## src/rtl/mem_responder_pkg.sv

```systemverilog
// mem_responder_pkg: shared FSM state type and default wait-state count for mem_responder.
package mem_responder_pkg;
    typedef enum logic [1:0] {IDLE, WAIT, ACCESS, DONE} resp_state_t;
    localparam int DEF_WAIT_STATES = 2;
endpackage

```

## src/rtl/mem_responder_mem_array.sv

```systemverilog
// mem_array: word storage with synchronous write and registered, resettable read port.
module mem_array #(
    parameter int AWIDTH = 5,
    parameter int WIDTH  = 8
) (
    input  logic              clk,
    input  logic              rst_,
    input  logic              we,
    input  logic              re,
    input  logic [AWIDTH-1:0] addr,
    input  logic [WIDTH-1:0]  wdata,
    output logic [WIDTH-1:0]  rdata
);
    logic [WIDTH-1:0] mem [2**AWIDTH];

    always_ff @(posedge clk)
        if (we) mem[addr] <= wdata;

    always_ff @(posedge clk or negedge rst_)
        if (!rst_) rdata <= '0;
        else if (re) rdata <= mem[addr];
endmodule

```

## src/rtl/mem_responder.sv

```systemverilog
// mem_responder: edge-triggered memory responder with wait states and collision/overlap error pulses.
// Defining MEM_PARITY_EN adds an even-parity bit per word and a read parity_err pulse.
module mem_responder
    import mem_responder_pkg::*;
#(
    parameter int WAIT_STATES = DEF_WAIT_STATES,
    parameter int AWIDTH      = 5,
    parameter int DWIDTH      = 8
) (
    input  logic              clk,
    input  logic              rst_,
    input  logic              mem_rd,
    input  logic              mem_wr,
    input  logic [AWIDTH-1:0] addr,
    input  logic [DWIDTH-1:0] data_in,
    output logic [DWIDTH-1:0] data_out,
    output logic              ready,
    output logic              busy,
    output logic              err,
    output logic              parity_err
);
`ifdef MEM_PARITY_EN
    localparam int MW = DWIDTH + 1;
`else
    localparam int MW = DWIDTH;
`endif
    localparam logic [2:0] WS_M1 = (WAIT_STATES > 0) ? 3'(WAIT_STATES - 1) : 3'd0;

    resp_state_t       state, state_nx;
    logic [2:0]        cnt;
    logic              rd_q, wr_q, op_rd;
    logic [AWIDTH-1:0] addr_q;
    logic [DWIDTH-1:0] data_q;
    logic [MW-1:0]     wdata, rdata;
    logic              rd_edge, wr_edge, start;

    assign rd_edge = mem_rd & ~rd_q;
    assign wr_edge = mem_wr & ~wr_q;
    assign start   = (state == IDLE) && (rd_edge ^ wr_edge);

    always_ff @(posedge clk or negedge rst_)
        if (!rst_) state <= IDLE;
        else state <= state_nx;

    always_comb begin
        state_nx = state;
        case (state)
            IDLE:   if (start) state_nx = (WAIT_STATES > 0) ? WAIT : ACCESS;
            WAIT:   if (cnt == 3'd0) state_nx = ACCESS;
            ACCESS: state_nx = DONE;
            DONE:   state_nx = IDLE;
        endcase
    end

    always_comb begin
        busy  = state != IDLE;
        ready = state == DONE;
`ifdef MEM_PARITY_EN
        parity_err = ready && op_rd && (^rdata);
`else
        parity_err = 1'b0;
`endif
    end

    // Edges while busy, or both strobes together in IDLE, are rejected with err.
    always_ff @(posedge clk or negedge rst_)
        if (!rst_) begin
            rd_q   <= 1'b0;
            wr_q   <= 1'b0;
            err    <= 1'b0;
            cnt    <= 3'd0;
            op_rd  <= 1'b0;
            addr_q <= '0;
            data_q <= '0;
        end else begin
            rd_q <= mem_rd;
            wr_q <= mem_wr;
            err  <= (state == IDLE) ? (rd_edge & wr_edge) : (rd_edge | wr_edge);
            if (start) begin
                addr_q <= addr;
                data_q <= data_in;
                op_rd  <= rd_edge;
                cnt    <= WS_M1;
            end else if (state == WAIT && cnt != 3'd0) begin
                cnt <= cnt - 3'd1;
            end
        end

`ifdef MEM_PARITY_EN
    assign wdata = {^data_q, data_q};
`else
    assign wdata = data_q;
`endif
    assign data_out = rdata[DWIDTH-1:0];

    mem_array #(.AWIDTH(AWIDTH), .WIDTH(MW)) u_array (
        .clk   (clk),
        .rst_  (rst_),
        .we    (state == ACCESS && !op_rd),
        .re    (state == ACCESS && op_rd),
        .addr  (addr_q),
        .wdata (wdata),
        .rdata (rdata)
    );
endmodule
```

## config.mk

```make
export PLATFORM = asap7
export DESIGN_NAME = mem_responder
export DESIGN_NICKNAME = d
export VERILOG_FILES = /design/src/rtl/mem_responder_pkg.sv /design/src/rtl/mem_responder_mem_array.sv /design/src/rtl/mem_responder.sv
export SDC_FILE = /design/constraint.sdc
export NUM_CORES = 1
export LEC_CHECK = 0
export ABC_AREA = 1
export BUFFER_PORTS_ARGS = -buffer_cell BUFx4_ASAP7_75t_R
export CORE_UTILIZATION = 45
export CORNER = TC
export CTS_CLUSTER_SIZE = 40
export DETAILED_ROUTE_END_ITERATION = 7
export PLACE_DENSITY = 0.7
export REMOVE_ABC_BUFFERS = 1
export SYNTH_ARGS = -nofsm -noshare
export SYNTH_HDL_FRONTEND = slang
export SYNTH_SLANG_ARGS = --single-unit
```

## constraint.sdc

```tcl
# times in ps, capacitances in fF
create_clock -name clk -period 390 [get_ports clk]
set_input_delay 58.5 -clock clk [delete_from_list [all_inputs] [get_ports clk]]
set_output_delay 58.5 -clock clk [all_outputs]
set_load 1 [all_outputs]
```

==> results.toml, run 1 <==
[run_status]
outcome = "completed"

[routing]
post_drt_wl_per_cell_um = 2.14
ant_nets = 0
via_per_inst = 7.05
drc = 0
first_pass_iters = 4
dr.first_iter.drc_count = 250
num_vias = 13273
wl_um = 4030

[setup_path]
cp.arrival_ps = 438
startpoint_type = "register"
crit_type = "reg2reg"
critical_path_required_ps = 452
r2r-start = "addr_q[0]"
startpoint = "addr_q[0]"
reg2reg_depth = 8
critPathCaptureType = "register"
crit_path_max_fanout = 81

[die]
std_cell_rows = 79
start_util_pct = 45.4
fp.dieH_um = 23.5
die_x_um = 23.5
core_area_um2 = 457
ios = 29
dieArea_um2 = 551

[synthesis]
yosysSeqAreaShare_pct = 41.4
synth_area_per_cell_um2 = 0.122
synthesis.area_um2 = 208
syn_inst = 1705
yosys_register_bits = 286
synth_top_flop_cell = "DFFHQNx1"
ys_types = 30
async_flop_share_pct = 10.5
ys.warnings.count = 1

[timing]
tns_ps = 0
tightest_slew_ps = 219
rsz0062_at_grt = "false"
skew_ps = 10.2
hold_viol = 0
slew_viol_final = 0
min_period_ps = 377
max_freq_mhz = 2660
setup_viol = 0
timing.final.ws_setup_ps = 13.5
relSlewSlack_pct = 31.7
period_share_pct = 96.5

[pwr]
internal-power_w = 0.00217
swShare_pct = 39.4
ir_drop_v = 0.00737
combPwrFrac_pct = 40.4
leakagePower_nw = 190
pwr-share-seq_pct = 41.7
p_sw_w = 0.00141
pwr-share-clk_pct = 17.9
power.density_nw_per_um2 = 16400
power_w = 0.00357

[cts]
cts_buffers = 17
cts.sinks = 286
path_clk_slew_ps = 20
clock_latency_ps = 87
cts_tree = "done"
htree_levels = 1
cts.repair.resized = 0
cts_max_path_buffers = 3
cts-root-buf = "BUFx8"

[min_path]
hold_class = "in2async"

[job]
maxCapViolCount = 0

[global_route]
grt_pass1_wl_um = 6250
first_global_vias = 11812
grtUsageTotal_pct = 8.71
grt_max_degree = 82
grt_overflow = 0

[place]
dp_hpwl_um = 2650
port-buffer-count = 27
place_congestion = 0.555
post-place-ws_ps = 52.8

[layout]
area_delta_synth_final_pct = 5.04
antennaDiodeCount = 0
drive_above_1_share_pct = 8.82
nets = 1731
## path summary, 6_finish.rpt
kind	to	slack, ps
max in group asynchronous	cnt[1]	313
worst max-delay path	u_array.rdata[5]	13
min in group clk	data_q[6]	15
worst min-delay path	data_q[6]	11
worst min register to register	cnt[1]	58
worst max register to register	u_array.rdata[5]	13
## cell families (layout without fill, tap and decap cells)
| kind of cell | count (synthesis) | count (layout) | share of synthesized area, % |
|---|---|---|---|
| simple gates | 540 | 540 | 24.0 |
| compound gates | 475 | 475 | 23.8 |
| buf+inv | 400 | 390 | 10.6 |
| flops | 286 | 286 | 41.4 |
| other cells | 2 | 31 | 0.0421 |
| fa+ha+maj | 1 | 1 | 0.0632 |
| xor+xnor | 1 | 1 | 0.0772 |
## Yosys cell counts (all sizes together), types with 4 or more instances
cell       number  area share [%]
AND2            4            0.20
OAI21          40             2.2
NOR3            8            0.62
DFFASRHQN      30             5.5
INV           285             6.1
DFFHQN        256              36
AOI21         104             5.8
NAND2         219              10
NOR2          287              12
AO21          273              12
AOI22          48             3.4
BUF           115             4.5
AOI211          8            0.67
OR3             4            0.17
AND3           18            0.76
## critical path: stages, from the launching register on
cell and delay, ps:
DFFASRHQNx1 97, INVx3 25, BUFx10 43, NAND2x1 23, AOI21x1 20, NOR2x1 25, OAI21x1 21, NOR3x1 23
AOI21x1 15
## layout make-up
class                      count  area (µm²)
multi-input combinational   1017        99.5
fill                        2321         239
tie                           31        1.36
clock inverter                 2       0.146
timing repair buffer          76        7.41
clock buffer                  27        6.43
tap                          158        4.61
sequential                   286        86.0
inverter                     285        12.6
## cells in the final DEF (no fill, tap or decap), drive strengths merged
cell       Yosys  layout
AND2           4       4
NAND2        219     219
AOI211         8       8
OAI22          1       1
AOI22         48      48
DFFHQN       256     256
OA21           1       1
BUF          115     103
AO21         273     273
NOR3           8       8
OR3            4       4
INV          285     287
OAI21         40      40
AOI21        104     104
TIEHI          1      30
MAJ            1       1
TIELO          1       1
DFFASRHQN     30      30
NOR2         287     287
AND3          18      18
XOR2           1       1
## stage by stage
stage                     instance area, µm²  std cells  utilization (%)  hold slack, ps
after detailed placement                 210       1838             46.0            57.8
after global placement                   210       1838             46.0            57.4
after floorplan                          199       1619                -            37.3
final                                    218       1882             47.7            11.2
after global routing                     218       1882             47.7            9.48
after CTS                                218       1882             47.7            10.3
## power by group through the flow
stage | sequential (W) | clock [W] | combinational, W
2_1_floorplan | 0.00172 | 0 | 0.000935
3_3_place_gp | 0.00152 | 0 | 0.00143
3_5_place_dp | 0.00152 | 0 | 0.00144
4_1_cts | 0.00149 | 0.000647 | 0.00145
5_1_grt | 0.00150 | 0.000671 | 0.00152
6_report | 0.00149 | 0.000641 | 0.00144
## sequential cells by signal (all words and copies together), names as in the netlist
signal,cells
u_array.mem,256
data_q,8
u_array.rdata,8
addr_q,5
cnt,3
state,2
err,1
op_rd,1
rd_q,1
wr_q,1
## layer usage
layer / part of all wire (%) / routed length (µm) / track usage, %
M7: 0 / 0 / 0
M6: 0 / 0 / 0
M5: 0.97 / 39 / 0.896
M4: 7.6 / 305 / 1.19
M3: 49 / 1990 / 18.2
M2: 42 / 1690 / 21.9
## timing repair
item | in CTS | in global routing
hold buffers | 15 | 0
endpoints found under the hold margin | 40 | 0
setup buffers | 0 | 0
No activity file was read; power rests on OpenSTA's default activity.
==> inputs of run 2 (changes only) <==
- BUFFER_PORTS_ARGS: -buffer_cell BUFx4_ASAP7_75t_R -> -buffer_cell BUFx2_ASAP7_75t_R
- CELL_PAD_IN_SITES_DETAIL_PLACEMENT: default -> 1
- CELL_PAD_IN_SITES_GLOBAL_PLACEMENT: default -> 1
- HOLD_SLACK_MARGIN: default -> 10.0
- PLACE_DENSITY: 0.7 -> 0.82
==> run 2 against run 1 <==
  * Maximum frequency grew 5.1%
  * Power is 1.2% higher
  * Clock power is 5.0% higher
  * Critical path type unchanged
  * Critical endpoint unchanged
==> results.toml, run 2 (synthesis results as in run 1) <==
[timing]
period_share_pct = 91.8
max_freq_mhz = 2790
timing.final.ws_setup_ps = 31.9
tightest_slew_ps = 172
rsz0062_at_grt = "false"
relSlewSlack_pct = 46.3
skew_ps = 8.77
min_period_ps = 358
setup_viol = 0
hold_viol = 0
slew_viol_final = 0

[run_status]
outcome = "completed"

[setup_path]
crit_path_max_fanout = 81
critical_path_required_ps = 452
crit_type = "reg2reg"
critPathCaptureType = "register"
startpoint = "addr_q[0]"
r2r-start = "addr_q[0]"
startpoint_type = "register"
cp.arrival_ps = 421

[place]
post-place-ws_ps = 57.1
port-buffer-count = 27
dp_hpwl_um = 2950
dp.cells = 1840
place_congestion = 0.561

[layout]
regMostFlops = "u_array.mem"
nets = 1748
stdcell_count = 1899
drive_above_1_share_pct = 9.71
post-route-util_pct = 47.9
antennaDiodeCount = 0
final_cell_mix = "NOR2x1, INVx1, AO21x1"
area_delta_synth_final_pct = 5.43
mostFrequentLayoutCell = "NOR2x1"
top_regs = "u_array.mem (256), data_q (8), u_array.rdata (8)"
largest_reg_flops = 256

[global_route]
grt_pass1_wl_um = 6790
first_global_vias = 12948
grtUsageTotal_pct = 9.54
grt_overflow = 0
grt_max_degree = 82

[routing]
post_drt_wl_per_cell_um = 2.31
wl_m4_um = 306
first_pass_iters = 4
dr.first_iter.drc_count = 249
wl_um = 4380
wl_m2_um = 1750
wl_m3_um = 2270
num_vias = 13502
via_per_inst = 7.11
ant_nets = 0
drc = 0

[job]
maxCapViolCount = 0

[pwr]
pwr-share-clk_pct = 18.6
leakagePower_nw = 190
power_w = 0.00362
p_sw_w = 0.00144
power.density_nw_per_um2 = 16500
combPwrFrac_pct = 40.0
internal-power_w = 0.00218
swShare_pct = 39.7
pwr-share-seq_pct = 41.5
ir_drop_v = 0.00694

[cts]
cts_buffers = 17
cts-root-buf = "BUFx8"
cts.sinks = 286
clock_latency_ps = 87
cts_tree = "done"
cts_max_path_buffers = 3
path_clk_slew_ps = 17
postCtsSetupBuffers = 0
htree_levels = 1

[die]
fp.dieH_um = 23.5
start_util_pct = 45.4
die_x_um = 23.5
core_area_um2 = 457
dieArea_um2 = 551
std_cell_rows = 79
ios = 29

[min_path]
hold_class = "in2async"
[run 2: cell types whose count changed in the layout (fill, tap and decap cells not counted), sizes merged]
cell and delta:
BUF +16, INV +1
[run 2: area by class of cell]
class / instances / area, µm²
fillers: 3070 / 238
clock inverters: 3 / 0.248
inverters: 285 / 12.6
multi-input cells: 1017 / 99.5
clock buffers: 26 / 6.71
tie cells: 31 / 1.36
repair buffers: 93 / 7.83
flip-flops and latches: 286 / 86.0
well taps: 158 / 4.61
[run 2: what timing repair did]
item | CTS | global route
gates resized for setup | 0 | 0
hold endpoints to repair | 45 | 0
hold buffers | 30 | 0
[run 2: per-stage QoR]
step / area [µm²] / hold WS (ps) / setup TNS (ps)
floorplan: 199 / 37.3 / -130830
global placement: 210 / 57.2 / 0
detailed placement: 210 / 58.9 / 0
CTS: 219 / 18.9 / 0
global route: 219 / 18.4 / 0
finish: 219 / 24.1 / 0
[run 2: path summary, 6_finish.rpt]
kind                       slack (ps)  cells after the start                to
hold / removal                     24                      3         data_q[1]
setup / recovery                   32                      8  u_array.rdata[5]
setup reg to reg                   32                      8  u_array.rdata[5]
hold reg to reg                    56                      1            cnt[1]
max in group asynchronous         288                      4             op_rd
min in group clk                   25                      4         addr_q[2]
[run 2: per-layer routing]
metal | vias to the layer above | GRT usage [%] | share of wire [%]
M6 | 0 | 0 | 0
M3 | 529 | 21.1 | 52
M5 | 0 | 1.26 | 1.3
M4 | 43 | 1.30 | 7.0
M2 | 7625 | 22.3 | 40
M1 | 5305 | - | -
M7 | - | 0 | 0
[run 2: critical path: stages, from the launching register on]
cell	delay [ps]
DFFASRHQNx1	97
INVx3	25
BUFx10	50
NAND2x1	22
AOI21x1	17
NOR2x1	23
OAI21x1	22
NOR3x1	24
AOI21x1	14
[run 2: power groups by stage]
stage                     Sequential [W]  Combinational, W  Clock (W)
after floorplan                  0.00172          0.000935          0
after global routing             0.00151           0.00152   0.000700
after CTS                        0.00150           0.00145   0.000675
final                            0.00150           0.00145   0.000673
after detailed placement         0.00153           0.00144          0
after global placement           0.00153           0.00142          0
